File: src/rtl/dl_and_arb_if.sv
// rtl/dl_and_arb_if.sv - request/response bundle for the round-robin AND arbiter
//
// Purpose: groups the per-requester request lanes and the single response
// channel of dl_and_arb so they travel as one port.
// Signals:
//   req_val   [NUM_REQ]           per-requester request valid
//   req_rdy   [NUM_REQ]           per-requester accept (one-hot or zero)
//   req_a     [NUM_REQ*NUM_BITS]  operand A, requester i at [i*NUM_BITS +: NUM_BITS]
//   req_b     [NUM_REQ*NUM_BITS]  operand B, same packing
//   resp_val  [1]                 result valid
//   resp_rdy  [1]                 consumer accept
//   resp_data [NUM_BITS]          A AND B of the granted request
//   resp_id   [IDW]               index of the requester that produced resp_data
// Modports: master = requesters + consumer side, slave = arbiter side.
interface dl_and_arb_if #(
  parameter int NUM_BITS = 32,
  parameter int NUM_REQ  = 4
);
  localparam int IDW = (NUM_REQ > 1) ? $clog2(NUM_REQ) : 1;

  logic [NUM_REQ-1:0]          req_val;
  logic [NUM_REQ-1:0]          req_rdy;
  logic [NUM_REQ*NUM_BITS-1:0] req_a;
  logic [NUM_REQ*NUM_BITS-1:0] req_b;
  logic                        resp_val;
  logic                        resp_rdy;
  logic [NUM_BITS-1:0]         resp_data;
  logic [IDW-1:0]              resp_id;

  modport master (
    output req_val, req_a, req_b, resp_rdy,
    input  req_rdy, resp_val, resp_data, resp_id
  );

  modport slave (
    input  req_val, req_a, req_b, resp_rdy,
    output req_rdy, resp_val, resp_data, resp_id
  );
endinterface

File: src/rtl/dl_and_arb.sv
// rtl/dl_and_arb.sv - round-robin arbiter feeding a shared registered AND datapath
//
// Purpose: NUM_REQ requesters compete for one bitwise-AND unit. A round-robin
// pointer picks the winner whenever the single result register is free; the
// winner's A & B is registered together with its index.
// Ports:
//   clk  - rising-edge clock
//   rst  - synchronous active-high reset; discards any held result
//   bus  - dl_and_arb_if.slave: request lanes in, response channel out
module dl_and_arb #(
  parameter int NUM_BITS = 32,
  parameter int NUM_REQ  = 4
) (
  input  logic         clk,
  input  logic         rst,
  dl_and_arb_if.slave  bus
);
  localparam int IDW = (NUM_REQ > 1) ? $clog2(NUM_REQ) : 1;

  typedef enum logic {
    EMPTY = 1'b0,
    FULL  = 1'b1
  } state_t;

  state_t              state_q, state_d;
  logic [IDW-1:0]      ptr_q, ptr_d;
  logic [IDW-1:0]      id_q, id_d;
  logic [NUM_BITS-1:0] data_q, data_d;

  logic                slot_free;
  logic                any_win;
  logic                xfer;
  int                  win_idx;
  int                  cand;
  logic [NUM_REQ-1:0]  rdy;
  logic [NUM_BITS-1:0] a_sel, b_sel;

  // The slot can take a new result when empty, or when the held result is
  // being drained this very cycle.
  assign slot_free = (state_q == EMPTY) || bus.resp_rdy;

  // Round-robin search: walk candidates ptr, ptr+1, ... with wrap, and take
  // the first one whose req_val is set. Operands are deliberately not looked
  // at here so req_rdy never depends on data.
  always_comb begin
    any_win = 1'b0;
    win_idx = 0;
    cand    = 0;
    for (int k = 0; k < NUM_REQ; k++) begin
      cand = int'(ptr_q) + k;
      if (cand >= NUM_REQ) begin
        cand = cand - NUM_REQ;
      end
      for (int i = 0; i < NUM_REQ; i++) begin
        if (!any_win && (cand == i) && bus.req_val[i]) begin
          any_win = 1'b1;
          win_idx = i;
        end
      end
    end
  end

  // Grant is suppressed while reset is high so nothing is accepted that the
  // reset edge would then throw away.
  always_comb begin
    rdy = '0;
    for (int i = 0; i < NUM_REQ; i++) begin
      rdy[i] = any_win && slot_free && !rst && (win_idx == i);
    end
  end

  assign xfer = |rdy;

  // Operand mux for the winner.
  always_comb begin
    a_sel = '0;
    b_sel = '0;
    for (int i = 0; i < NUM_REQ; i++) begin
      if (win_idx == i) begin
        a_sel = bus.req_a[i*NUM_BITS +: NUM_BITS];
        b_sel = bus.req_b[i*NUM_BITS +: NUM_BITS];
      end
    end
  end

  // Next-state and result-register update.
  always_comb begin
    state_d = state_q;
    ptr_d   = ptr_q;
    id_d    = id_q;
    data_d  = data_q;
    if (xfer) begin
      // Covers both refill from EMPTY and drain+refill in the same cycle.
      state_d = FULL;
      data_d  = a_sel & b_sel;
      id_d    = IDW'(win_idx);
      ptr_d   = (win_idx == NUM_REQ - 1) ? '0 : IDW'(win_idx + 1);
    end else if ((state_q == FULL) && bus.resp_rdy) begin
      state_d = EMPTY;
    end
  end

  always_ff @(posedge clk) begin
    if (rst) begin
      state_q <= EMPTY;
      ptr_q   <= '0;
      id_q    <= '0;
      data_q  <= '0;
    end else begin
      state_q <= state_d;
      ptr_q   <= ptr_d;
      id_q    <= id_d;
      data_q  <= data_d;
    end
  end

  assign bus.req_rdy   = rdy;
  assign bus.resp_val  = (state_q == FULL);
  assign bus.resp_data = data_q;
  assign bus.resp_id   = id_q;
endmodule

File: src/flat_wrapper.sv
// flat-port wrapper written by rule: the top's interface ports become plain ports
module dl_and_arb_flat 
#(
  parameter int NUM_BITS = 32,
  parameter int NUM_REQ  = 4
)
  (clk, rst, bus_req_val, bus_req_a, bus_req_b, bus_resp_rdy, bus_req_rdy, bus_resp_val, bus_resp_data, bus_resp_id);
  dl_and_arb_if #(.NUM_BITS(NUM_BITS), .NUM_REQ(NUM_REQ)) bus_i ();
  input  logic clk;
  input  logic rst;
  input wire logic [$bits(bus_i.req_val)-1:0] bus_req_val;
  input wire logic [$bits(bus_i.req_a)-1:0] bus_req_a;
  input wire logic [$bits(bus_i.req_b)-1:0] bus_req_b;
  input wire logic [$bits(bus_i.resp_rdy)-1:0] bus_resp_rdy;
  output wire logic [$bits(bus_i.req_rdy)-1:0] bus_req_rdy;
  output wire logic [$bits(bus_i.resp_val)-1:0] bus_resp_val;
  output wire logic [$bits(bus_i.resp_data)-1:0] bus_resp_data;
  output wire logic [$bits(bus_i.resp_id)-1:0] bus_resp_id;
  assign bus_i.req_val = bus_req_val;
  assign bus_i.req_a = bus_req_a;
  assign bus_i.req_b = bus_req_b;
  assign bus_i.resp_rdy = bus_resp_rdy;
  assign bus_req_rdy = bus_i.req_rdy;
  assign bus_resp_val = bus_i.resp_val;
  assign bus_resp_data = bus_i.resp_data;
  assign bus_resp_id = bus_i.resp_id;
  dl_and_arb #(.NUM_BITS(NUM_BITS), .NUM_REQ(NUM_REQ)) u_core (.clk(clk), .rst(rst), .bus(bus_i));
endmodule
File: config.mk
export PLATFORM = ihp-sg13g2
export DESIGN_NAME = dl_and_arb_flat
export DESIGN_NICKNAME = d
export VERILOG_FILES = /design/src/rtl/dl_and_arb_if.sv /design/src/rtl/dl_and_arb.sv /design/src/flat_wrapper.sv
export SDC_FILE = /design/constraint.sdc
export NUM_CORES = 1
export LEC_CHECK = 0
export BUFFER_PORTS_ARGS = -buffer_cell sg13g2_buf_2
export CAP_MARGIN = 20
export CORE_MARGIN = 24
export CORE_UTILIZATION = 33
export DETAILED_ROUTE_END_ITERATION = 16
export PLACE_DENSITY = 0.69
export SLEW_MARGIN = 20
export SYNTH_ARGS = -nofsm -noshare
export SYNTH_HDL_FRONTEND = slang
export SYNTH_SLANG_ARGS = --single-unit
File: constraint.sdc
create_clock -name clk -period 1.15 [get_ports clk]
set_input_delay 0.115 -clock clk [delete_from_list [all_inputs] [get_ports clk]]
set_output_delay 0.115 -clock clk [all_outputs]
set_load 0.05 [all_outputs]
* Word-level counts from Yosys, hierarchy flattened
Cells that the tools add are included.
** Operators by class
- $add $sub $neg :: 8
- Multiply operators :: 0
- Divide/modulo/power cells :: 0
- Magnitude comparators :: 4
- Eq/ne operators :: 15
- Shift operators :: 0
- Mux-type cells :: 46
- Bitwise gates (word level) :: 2
- Reductions and logical operators :: 62
** Operators by type and width (number)
- $mux 32 :: 12
- $eq 32x3->1 const B :: 8
- $logic_not 32->1 :: 5
- $eq 32x2->1 const B :: 4
- $ge 32x4->1 const B :: 3
- $sub 32x4->32 const B :: 3
- $logic_and 1x1->1 :: 38
- $and 32x32->32 :: 1
- $mux 2 :: 15
- $mux 1 :: 19
- $logic_not 1->1 :: 16
- $add 2x2->3 const B :: 2
- $eq 2x2->1 const B :: 2
- $reduce_or 4->1 :: 1
- $sub 2x3->4 const B :: 1
- $add 2x1->3 const B :: 1
- $ge 2x3->1 const B :: 1
- $add 2x1->2 const B :: 1
- $eq 2x1->1 const B :: 1
- $reduce_bool 2->1 :: 1
- $logic_or 1x1->1 :: 1
- $not 1->1 :: 1
** Storage, ports and cells
- Flip-flop bits (word level) :: 37
- Latch bits :: 0
- Bits in writable memories :: 0
- Memory bits (read-only) :: 0
- Word-level logic and storage cells :: 141
- Memories :: 0

* Logic depth before layout (Yosys ltp)
Gate-level depths: netlist of the first run.
- Word-level depth :: 71
- Gate-level depth with buffers :: 8
- Depth with buffers taken out :: 5

* Worst setup path before layout of the first run
No wires, ideal clock.
- Kind :: reg-to-output
- Start :: reg u_core.state_q (netlist: u_core.bus.resp_val)
- End :: out bus_req_rdy[3]
- Data arrival time :: 1.383 ns
- Data required time :: 1.035 ns
- Setup slack :: -0.348 ns
- Cell stages (with the launch flop) :: 7
- Cell sequence :: dfrbpq_1 nor2b_1 nor3_1 nand4_1 buf_2 buf_2 nor3_1
** On the way
- Longest elaborated chain between the ends :: 5
** RTL lines
- from (decl) :: line dl_and_arb.sv:25 : state_t state_q, state_d;
- from (signal assigned) :: line dl_and_arb.sv:110 : state_q <= state_d;
- $not 1->1 :: line dl_and_arb.sv:40 : assign slot_free = (state_q == EMPTY) || bus.resp_rdy;
- $logic_or 1x1->1 :: line dl_and_arb.sv:40
- $logic_and 1x1->1 (3 in a row) :: line dl_and_arb.sv:68 : rdy[i] = any_win && slot_free && !rst && (win_idx == i);
- to (decl) :: line flat_wrapper.sv:15 : output wire logic [$bits(bus_i.req_rdy)-1:0] bus_req_rdy;
Every way passes these cells.

* Final worst setup path of the first run
- Start :: reg u_core.ptr_q[0]
- End :: out bus_req_rdy[1]
** On the way
- Longest elaborated chain between the ends :: 68
** RTL lines
- from (decl) :: line dl_and_arb.sv:26 : logic [IDW-1:0] ptr_q, ptr_d;
- from (signal assigned) :: line dl_and_arb.sv:111 : ptr_q <= ptr_d;
- $sub 2x3->4 / $ge 2x3->1 (equally long branches) :: line dl_and_arb.sv:52, dl_and_arb.sv:51
- $mux 32 :: line dl_and_arb.sv:51 : if (cand >= NUM_REQ) begin
- $logic_not 32->1 :: line dl_and_arb.sv:55 : if (!any_win && (cand == i) && bus.req_val[i]) begin
- $logic_and 1x1->1 :: line dl_and_arb.sv:55
- $mux 1 :: line dl_and_arb.sv:55
- $logic_not 1->1 :: line dl_and_arb.sv:55
- $logic_and 1x1->1 (2 in a row) :: line dl_and_arb.sv:55
- $mux 1 :: line dl_and_arb.sv:55
- [... 48 more ...]
- $logic_not 1->1 :: line dl_and_arb.sv:55
- $logic_and 1x1->1 (2 in a row) :: line dl_and_arb.sv:55
- $mux 1 :: line dl_and_arb.sv:55
- $logic_not 1->1 :: line dl_and_arb.sv:55
- $logic_and 1x1->1 (2 in a row) :: line dl_and_arb.sv:55
- $mux 1 :: line dl_and_arb.sv:55
- $logic_and 1x1->1 (2 in a row) :: line dl_and_arb.sv:68
- $logic_and 1x1->1 (*) :: line dl_and_arb.sv:68
Mark *: on every way between the ends. The rest lies on a longest branch, timed or not.

==> out/qor.yml, run 1 <==
setup_path:
  worstPathArrival_ns: 1.18
  reg2reg_to: "u_core.bus.resp_data[16]"
  cp-end-kind: "output pin"
  r2r_cells: 9
  critPathMaxFanout: 3
  critPathKind: "flop to output pin"
  required_ns: 1.03
  cpPeakStageDelay_ns: 0.19
  cp.depth: 8
  path_cells: "buf_2 > nor2b_2 > o21ai_1 > nand4_1 > buf_4 > buf_1 > nor2_2 > buf_8"
  reg2reg_slack_ns: -0.14
  worst-path-buf-inv: 4
  crit_slowest_cell: "dfrbpq_2"
  r2r_start: "u_core.ptr_q[1]"
  start_kind: "flop"
  path_delay_family: "buffers and inverters"
placement:
  hpwl_mm: 22.2
  place_inst: 925
  numPortBuffers: 301
  place_congestion: 0.636
  post-place-ws_ns: -0.273
global_routing:
  globalRouteOverflowTotal: 0
  track_usage_pct: 8.98
  grt_pass1_vias: 5166
  antenna_found_initial: 0
  grt_max_degree: 9
  grt_pass1_wl_mm: 36.4
clocking:
  numCtsBuffers: 9
  cts_tree: "built"
  cts_sinks: 37
  htree_levels: 3
  clock_path_buffers: 2
  root_buffer: "buf_8"
  cts.clk_slew.worst_paths_ns: 0.03
  clock_latency_ns: 0.17
  holdBufCountCts: 0
power_and_ir_drop:
  combPwrFrac_pct: 41.7
  clockPowerShare_pct: 19.2
  pwr-share-seq_pct: 39.1
  leakage_nw: 618
  finalPower_w: 0.00506
  p_per_area_nw_per_um2: 433
  max-vdd-ir-drop_v: 0.00421
  switching_share_pct: 28.0
  power.switching_w: 0.00141
  intPower_w: 0.00364
synthesis:
  syn_area_per_cell_um2: 13.1
  synthCells: 517
  ys_warn_count: 1
  ys.flop_type: "dfrbpq_1"
  synth_cell_types: 26
  syn_area_um2: 6790
  ys_seq_elements: 37
  synth_seq_area_share_pct: 26.7
route:
  drt_pre_antenna_iters: 4
  wl_per_cell_um: 27.1
  drt-total-wl_mm: 25.7
  drtAntennaViolNets: 0
  drt_iter0_markers: 246
  drc: 0
  viasPerCell: 5.17
  vias: 4897
finish:
  final_common_cell: "buf_2"
  layout-area-overhead-vs-synth_pct: 71.9
  fin_nets: 1210
  antennaDiodeCount: 0
  n_fill_cell: 1146
  layout_common_cells: "buf_2 (317), and2_1 (96), or3_1 (96), o21ai_1 (69), nand2_1 (65)"
  fin_cells: 948
  final_util_pct: 58.3
  layout-drive-gt1-share_pct: 44.0
sta:
  setup_viol_count_final: 36
  drv_fanout: 0
  finClkSkew_ns: 0.00166
  finalWorstSetupSlack_ns: -0.143
  hold_viol_final: 0
  tightest_slew_ns: 0.195
  rsz0062_at_grt: "true"
  clock.fmax_mhz: 773
  period_needed_ns: 1.29
  post-route-period-util_pct: 112
  slew_headroom_pct: 92.2
  finalMaxSlewViolations: 0
floorplan:
  ioPinCount: 302
  die_w_um: 191
  start_util_pct: 33.9
  core_um2: 20000
  taps: 0
  die_h_um: 191
  dieArea_um2: 36600
  row_count: 37
min_path:
  min-delay-start: "bus_resp_rdy"
  worst_hold_path.num_cells: 3
  hold_path_class: "input pin to flop"
  holdPathEnd: "u_core.bus.resp_val"
job:
  drv_cap: 0
run_status:
  outcome: "finished with violations"
  failed_checks: "negative setup slack"
[power by group through the flow]
stage,clock (W),sequential [W],combinational [W]
after floorplan,0,0.00220,0.000741
after global placement,0,0.00199,0.00184
after detailed placement,0,0.00199,0.00186
after CTS,0.00100,0.00198,0.00197
after global routing,0.00105,0.00199,0.00226
final,0.000969,0.00198,0.00211
[sequential cells by signal, summed over array words and instances, names as in the netlist]
signal	flops
u_core.ptr_q	2
u_core.bus.resp_val	1
u_core.bus.resp_id	2
u_core.bus.resp_data	32
[layer usage]
layer | up-vias | routed length, µm | GRT usage (%)
Metal5 | - | 0 | 0
Metal4 | 0 | 370 | 0
Metal3 | 69 | 11900 | 15.1
Metal2 | 2143 | 13400 | 21.5
Metal1 | 2685 | - | -
[metrics by stage]
step | setup TNS, ns | area, µm² | hold slack (ns)
finish | -2.69 | 11700 | 0.155
global route | -5.79 | 11700 | 0.145
CTS | -3.67 | 11300 | 0.138
detailed placement | -3.98 | 10700 | 0.306
global placement | -2.99 | 10700 | 0.303
floorplan | -0.0893 | 7070 | 0.247
[cell usage after synthesis (all sizes together), types with 3 or more instances]
| master | number | area, µm² |
|---|---|---|
| and2 | 96 | 871 |
| or3 | 96 | 1220 |
| o21ai | 69 | 626 |
| nand2 | 67 | 490 |
| buf | 50 | 659 |
| a21oi | 38 | 345 |
| dfrbpq | 37 | 1810 |
| a221oi | 33 | 479 |
| nor2 | 6 | 50.8 |
| nor2b | 6 | 58.1 |
| nor3 | 5 | 45.4 |
| inv | 4 | 21.8 |
| nand2b | 3 | 27.2 |
[cell families (layout without fill, tap and decap cells)]
kind of cell           Yosys count  in the layout  synth area share [%]
AO/OA/AOI/OAI                  140            140                  21.4
other                            1             37                 0.107
buffers and inverters           54            449                  10.0
flip-flops                      37             37                  26.7
XOR/XNOR                         1              1                 0.214
AND/OR/NAND/NOR                284            284                  41.6
[cell type report]
cell class	count	area (µm²)	area share (%)
Timing Repair Buffer	433	4940	42.3
Sequential cell	37	1820	15.6
Clock buffer	9	212	1.82
Multi-Input combinational cell	425	4390	37.7
Inverter	4	21.8	0.187
Clock inverter	3	16.3	0.140
Tie cell	37	269	2.30
[worst max-delay path by stage]
stage	start	to	slack (ns)
6_report	u_core.ptr_q[0]	bus_req_rdy[1]	-0.14
2_1_floorplan	u_core.bus.resp_val	bus_req_rdy[3]	-0.09
4_1_cts	u_core.ptr_q[1]	u_core.bus.resp_data[1]	-0.13
3_3_place_gp	bus_req_val[2]	u_core.bus.resp_data[20]	-0.11
5_1_grt	u_core.ptr_q[0]	bus_req_rdy[1]	-0.23
3_5_place_dp	bus_req_val[2]	u_core.bus.resp_data[15]	-0.27
[worst min-delay path: stages]
cell and delay [ns]:
buf_2 0.06, nand2b_1 0.07, a21oi_1 0.05
[timing repair]
| action | CTS | global route |
|---|---|---|
| setup buffers | 9 | 7 |
| pin swaps | 37 | 47 |
| setup endpoints to repair | 37 | 37 |
| gates resized for setup | 39 | 40 |
Power figures use the tool's default switching activity.
==> inputs of run 2 (changes only) <==
clock period = 1.1 ns   (was 1.15 ns; I/O delays follow)
==> run 2 against run 1 <==
  * Die area unchanged
  * Total power up 4.8%
  * The flow still finishes with violations (negative setup slack)
  * Setup slack worse by 0.081 ns
  * Register-to-register slack worse by 0.08 ns
  * Largest cell class unchanged
  * Critical path depth up 2
==> out/qor.yml, run 2 (synthesis gave the netlist of run 1 again) <==
finish:
  layout_common_cells: "buf_2 (322), and2_1 (96), or3_1 (96), o21ai_1 (69), nand2_1 (64)"  # was buf_2 (317), and2_1 (96), or3_1 (96), o21ai_1 (69), nand2_1 (65)
  design_area_um2: 11600  # was 11700 µm²
  multi_input_area_um2: 4360  # was 4390 µm²
  n_fill_cell: 1153  # was 1146
  antennaDiodeCount: 0  # unchanged
  regArea_um2: 1820  # unchanged
  fin_nets: 1217  # was 1210
  final_common_cell: "buf_2"  # unchanged
  layout-area-overhead-vs-synth_pct: 71.1  # was 71.9%
  largest_reg_flops: 32  # unchanged
  layout-drive-gt1-share_pct: 43.7  # was 44.0%
floorplan:
  ioPinCount: 302  # unchanged
  taps: 0  # unchanged
  dieArea_um2: 36600  # unchanged
  row_count: 37  # unchanged
  core_um2: 20000  # unchanged
  die_w_um: 191  # unchanged
  start_util_pct: 33.9  # unchanged
  die_h_um: 191  # unchanged
placement:
  hpwl_mm: 21.9  # was 22.2 mm
  dpl_cell_area_um2: 10800  # was 10700 µm²
  post-place-ws_ns: -0.196  # was -0.273 ns
  place_congestion: 0.621  # was 0.636
  numPortBuffers: 301  # unchanged
global_routing:
  globalRouteOverflowTotal: 0  # unchanged
  grt_max_degree: 9  # unchanged
  track_usage_pct: 8.95  # was 8.98%
  grt_pass1_vias: 5045  # was 5166
  antenna_found_initial: 0  # unchanged
  grt_pass1_wl_mm: 36.2  # was 36.4 mm
power_and_ir_drop:
  leakage_nw: 621  # was 618 nW
  combPwrFrac_pct: 41.6  # was 41.7%
  max-vdd-ir-drop_v: 0.00436  # was 0.00421 V
  intPower_w: 0.00381  # was 0.00364 W
  power.switching_w: 0.00148  # was 0.00141 W
  switching_share_pct: 28.0  # about the same
  clockPowerShare_pct: 19.3  # was 19.2%
  p_per_area_nw_per_um2: 456  # was 433 nW/µm²
  pwr-share-seq_pct: 39.1  # about the same
sta:
  tightest_slew_ns: 0.229  # was 0.195 ns
  drv_fanout: 0  # unchanged
  rsz0062_at_grt: "true"  # unchanged
  finalWorstSetupSlack_ns: -0.224  # was -0.143 ns
  clock.fmax_mhz: 755
  slew_headroom_pct: 90.9  # was 92.2%
  setup_viol_count_final: 38  # was 36
  finalMaxSlewViolations: 0  # unchanged
  period_needed_ns: 1.32
  hold_ws_ns: 0.0818  # was 0.155 ns
  finClkSkew_ns: 0.00263  # was 0.00166 ns
  hold_viol_final: 0  # unchanged
  post-route-period-util_pct: 120
clocking:
  cts_tree: "built"  # unchanged
  clock_path_buffers: 2  # unchanged
  root_buffer: "buf_8"  # unchanged
  numCtsBuffers: 9  # unchanged
  clock_latency_ns: 0.17  # about the same
  htree_levels: 3  # unchanged
  cts.clk_slew.worst_paths_ns: 0.03  # about the same
  cts_sinks: 37  # unchanged
  holdBufCountCts: 0  # unchanged
setup_path:
  reg2reg_slack_ns: -0.22  # was -0.14 ns
  crit_slowest_cell: "a221oi_1"  # was dfrbpq_2
  reg2reg_to: "u_core.bus.resp_data[20]"  # was u_core.bus.resp_data[16]
  r2r_cells: 10  # was 9
  required_ns: 1.16  # was 1.03 ns
  start_kind: "flop"  # unchanged
  cp-startpoint: "u_core.ptr_q[0]"  # unchanged
  endpoint: "u_core.bus.resp_data[20]"  # was bus_req_rdy[1]
  cpPeakStageDelay_ns: 0.23  # was 0.19 ns
  cp-end-kind: "flop"  # was output pin
  r2r_start: "u_core.ptr_q[0]"  # was u_core.ptr_q[1]
  critPathMaxFanout: 6  # was 3
  path_cells: "inv_2 > a221oi_1 > buf_8 > buf_16 > buf_16 > buf_1 > buf_1 > o21ai_1 > a221oi_1 > or3_1"  # was buf_2 > nor2b_2 > o21ai_1 > nand4_1 > buf_4 > buf_1 > nor2_2 > buf_8
  worstPathArrival_ns: 1.38  # was 1.18 ns
  critPathKind: "flop to flop"  # was flop to output pin
route:
  vias: 4913  # was 4897
  viasPerCell: 5.14  # was 5.17
  drt_pre_antenna_iters: 4  # unchanged
  dr_wl_metal3_mm: 10.9  # was 11.9 mm
  wl_per_cell_um: 26.7  # was 27.1 µm
  metal4_length_um: 285  # was 370 µm
  drtAntennaViolNets: 0  # unchanged
  drt_iter0_markers: 221  # was 246
  drt-total-wl_mm: 25.5  # was 25.7 mm
  metal2_length_mm: 14.2  # was 13.4 mm
  drc: 0  # unchanged
run_status:
  failed_checks: "negative setup slack"  # unchanged
  outcome: "finished with violations"  # unchanged
min_path:
  worst_hold_path.num_cells: 2  # was 3
  hold_path_class: "input pin to flop"  # unchanged
job:
  drv_cap: 0  # unchanged
## run 2: cell count changes in the layout (fill, tap and decap cells not counted), sizes merged
cell,delta
buf,+7
## run 2: cell type report
cell class	instances	share of cell area (%)
sequential	37	15.7
clock buffer	9	1.83
multi-input combinational	425	37.5
inverter	4	0.219
tie	37	2.31
clock inverter	3	0.141
timing repair buffer	440	42.3
## run 2: metrics by stage
step	power [W]	TNS, ns	util (%)	instances
after floorplan	0.00308	-0.0744	-	553
after global placement	0.00400	-5.39	53.8	927
after detailed placement	0.00402	-5.41	53.8	927
final	0.00530	-6.45	58.1	955
after global routing	0.00557	-9.47	58.1	955
after CTS	0.00518	-6.07	56.5	947
## run 2: layer usage
metal | up-vias | part of all wire, % | global-route usage [%]
Metal3 | 82 | 43 | 14.0
Metal1 | 2701 | - | -
Metal2 | 2120 | 56 | 22.8
Metal4 | 10 | 1.1 | 0.0612
Metal5 | - | 0.20 | 0
## run 2: timing repair
| action | 4_1_cts | 5_1_grt |
|---|---|---|
| setup buffers | 8 | 8 |
| resized for setup | 32 | 27 |
| pin swaps | 52 | 31 |
| endpoints found under the setup margin | 38 | 38 |
## run 2: how the worst min path moves through the flow
stage          slack, ns               endpoint          from
6_report            0.08  u_core.bus.resp_id[0]           rst
5_1_grt             0.07    u_core.bus.resp_val           rst
4_1_cts             0.07  u_core.bus.resp_id[0]           rst
3_5_place_dp        0.26  u_core.bus.resp_id[0]           rst
3_3_place_gp        0.26    u_core.bus.resp_val           rst
2_1_floorplan       0.24    u_core.bus.resp_val  bus_resp_rdy
## run 2: power groups by stage
stage                     clock network (W)  logic [W]  registers (W)
after floorplan                           0   0.000778        0.00230
after global placement                    0    0.00192        0.00208
after detailed placement                  0    0.00194        0.00209
after CTS                           0.00106    0.00205        0.00207
after global routing                0.00113    0.00236        0.00208
final                               0.00102    0.00220        0.00207
## run 2: critical path, delay by kind of cell, from the launching register on
| family | cells | cell delay (ns) |
|---|---|---|
| buffers and inverters | 6 | 0.47 |
| AOI/OAI and AO/OA | 3 | 0.42 |
| DFF | 1 | 0.20 |
| and+or+nand+nor | 1 | 0.12 |
==> inputs of run 3 (changes only) <==
PLACE_DENSITY = 0.66   (was 0.69)
clock period = 1.6 ns   (was 1.1 ns; I/O delays follow)
==> run 3 against run 2 <==
  * The run now ends clean
  * Sequential share of layout area is 2.3 points higher
  * Non-clock buffer count is 53 lower
  * Cell count shrank 5.5%
  * Die area stayed put
  * Register-to-register slack gained 0.37 ns
  * Setup slack better by 0.37 ns
  * Critical path depth shrank 2
  * Combinational power fell by 49%
  * Clock power down 32%
  * First-iteration DRC count increased by 2.7%
  * Via count shrank 3.8%
  * Total power is 39% lower
==> out/qor.yml, run 3 (synthesis gave the netlist of run 1 again) <==
floorplan:
  row_count: 37  # unchanged
  die_h_um: 191  # unchanged
  start_util_pct: 33.9  # unchanged
  dieArea_um2: 36600  # unchanged
  taps: 0  # unchanged
  die_w_um: 191  # unchanged
  core_um2: 20000  # unchanged
  ioPinCount: 302  # unchanged
sta:
  hold_viol_final: 0  # unchanged
  rsz0062_at_grt: "false"  # was true
  tightest_slew_ns: 0.272  # was 0.229 ns
  finClkSkew_ns: 0.00302  # was 0.00263 ns
  tns_ns: 0  # was -6.45 ns
  slew_headroom_pct: 89.2  # was 90.9%
  post-route-period-util_pct: 90.8  # was 120%
  clock.fmax_mhz: 688  # was 755 MHz
  finalMaxSlewViolations: 0  # unchanged
  period_needed_ns: 1.45  # was 1.32 ns
  drv_fanout: 0  # unchanged
  setup_viol_count_final: 0  # was 38
global_routing:
  grt_max_degree: 9  # unchanged
  grt_pass1_wl_mm: 35.0  # was 36.2 mm
  grt_pass1_vias: 4939  # was 5045
  globalRouteOverflowTotal: 0  # unchanged
  antenna_found_initial: 0  # unchanged
  track_usage_pct: 8.60  # was 8.95%
finish:
  final_util_pct: 50.4  # was 58.1%
  antennaDiodeCount: 0  # unchanged
  largest_reg_flops: 32  # unchanged
  fin_nets: 1164  # was 1217
  final_common_cell: "buf_2"  # unchanged
  layout_common_cells: "buf_2 (320), and2_1 (96), or3_1 (96), o21ai_1 (69), nand2_1 (66)"  # was buf_2 (322), and2_1 (96), or3_1 (96), o21ai_1 (69), nand2_1 (64)
  layout-area-overhead-vs-synth_pct: 48.6  # was 71.1%
  layout-drive-gt1-share_pct: 37.8  # was 43.7%
route:
  vias: 4724  # was 4913
  wl_per_cell_um: 27.0  # was 26.7 µm
  metal4_length_um: 349  # was 285 µm
  metal2_length_mm: 12.0  # was 14.2 mm
  drtAntennaViolNets: 0  # unchanged
  drc: 0  # unchanged
  drt_pre_antenna_iters: 4  # unchanged
  drt_iter0_markers: 227  # was 221
  viasPerCell: 5.24  # was 5.14
  dr_wl_metal3_mm: 12.0  # was 10.9 mm
  drt-total-wl_mm: 24.3  # was 25.5 mm
setup_path:
  critPathMaxFanout: 8  # was 6
  r2r_start: "u_core.ptr_q[1]"  # was u_core.ptr_q[0]
  reg2reg_to: "u_core.bus.resp_data[21]"  # was u_core.bus.resp_data[20]
  r2r_cells: 8  # was 10
  cp-startpoint: "u_core.ptr_q[1]"  # was u_core.ptr_q[0]
  critPathKind: "flop to flop"  # unchanged
  worstPathArrival_ns: 1.51  # was 1.38 ns
  start_kind: "flop"  # unchanged
  required_ns: 1.66  # was 1.16 ns
  cp-end-kind: "flop"  # unchanged
  reg2reg_slack_ns: 0.15  # was -0.22 ns
  endpoint: "u_core.bus.resp_data[21]"  # was u_core.bus.resp_data[20]
power_and_ir_drop:
  finalPower_w: 0.00323  # was 0.00530 W
  leakage_nw: 673  # was 621 nW
  max-vdd-ir-drop_v: 0.00679  # was 0.00436 V
  p_per_area_nw_per_um2: 320  # was 456 nW/µm²
min_path:
  hold_path_class: "input pin to flop"  # unchanged
clocking:
  clock_latency_ns: 0.17  # about the same
  root_buffer: "buf_8"  # unchanged
  cts_sinks: 37  # unchanged
  holdBufCountCts: 0  # unchanged
  numCtsBuffers: 9  # unchanged
  cts_tree: "built"  # unchanged
  htree_levels: 3  # unchanged
  cts.clk_slew.worst_paths_ns: 0.03  # about the same
  clock_path_buffers: 2  # unchanged
job:
  drv_cap: 0  # unchanged
placement:
  numPortBuffers: 301  # unchanged
  place_congestion: 0.638  # was 0.621
  hpwl_mm: 21.5  # was 21.9 mm
run_status:
  outcome: "complete, no violations"  # was finished with violations
## run 3: where the power goes
| group | total [W] | internal [W] | switching, W |
|---|---|---|---|
| Clock | 0.000690 | 0.000418 | 0.000271 |
| Combinational | 0.00112 | 0.000494 | 0.000628 |
| Sequential | 0.00142 | 0.00139 | 0.0000339 |
## run 3: worst min path at each step
stage | to | slack [ns] | cells past startpoint | from
2_1_floorplan | u_core.bus.resp_val | 0.29 | 2 | bus_resp_rdy
3_3_place_gp | u_core.bus.resp_val | 0.30 | 2 | u_core.bus.resp_val
3_5_place_dp | u_core.bus.resp_val | 0.31 | 2 | u_core.bus.resp_val
4_1_cts | u_core.bus.resp_val | 0.15 | 2 | rst
5_1_grt | u_core.bus.resp_val | 0.16 | 2 | rst
6_report | u_core.bus.resp_val | 0.16 | 2 | rst
## run 3: cell type report
class / count / area (µm²)
clock inverter: 3 / 16.3
tie: 37 / 269
clock buffer: 9 / 212
fill: 1245 / 9920
sequential: 37 / 1810
timing repair buffer: 387 / 3470
multi-input combinational: 425 / 4290
inverter: 4 / 21.8
## run 3: per-stage QoR
| step | setup WS, ns | cell area [µm²] | hold slack [ns] | instances |
|---|---|---|---|---|
| finish | 0.146 | 10100 | 0.160 | 902 |
| global route | 0.000939 | 10100 | 0.160 | 902 |
| detailed placement | 0.111 | 9850 | 0.307 | 889 |
| CTS | 0.132 | 10100 | 0.150 | 901 |
| floorplan | 0.0571 | 7050 | 0.292 | 553 |
| global placement | 0.147 | 9840 | 0.299 | 888 |
## run 3: critical path, cell delays in order, from the launching register on
cell      delay [ns]
dfrbpq_1        0.24
nand2_1         0.07
a221oi_1        0.22
buf_2           0.17
buf_2           0.12
buf_1           0.16
or3_1           0.13
a221oi_1        0.07
or3_1           0.16
## run 3: per-layer routing
layer / vias up / GRT usage (%) / part of all wire, %
Metal4: 0 / 0 / 1.4
Metal1: 2581 / - / -
Metal2: 2083 / 20.0 / 49
Metal5: - / 0 / 0
Metal3: 60 / 15.0 / 49
## run 3: timing repair
action,in CTS,in global routing
endpoints found under the hold margin,0,0
setup buffers,0,1
endpoints found under the setup margin,0,1
resized for setup,0,1
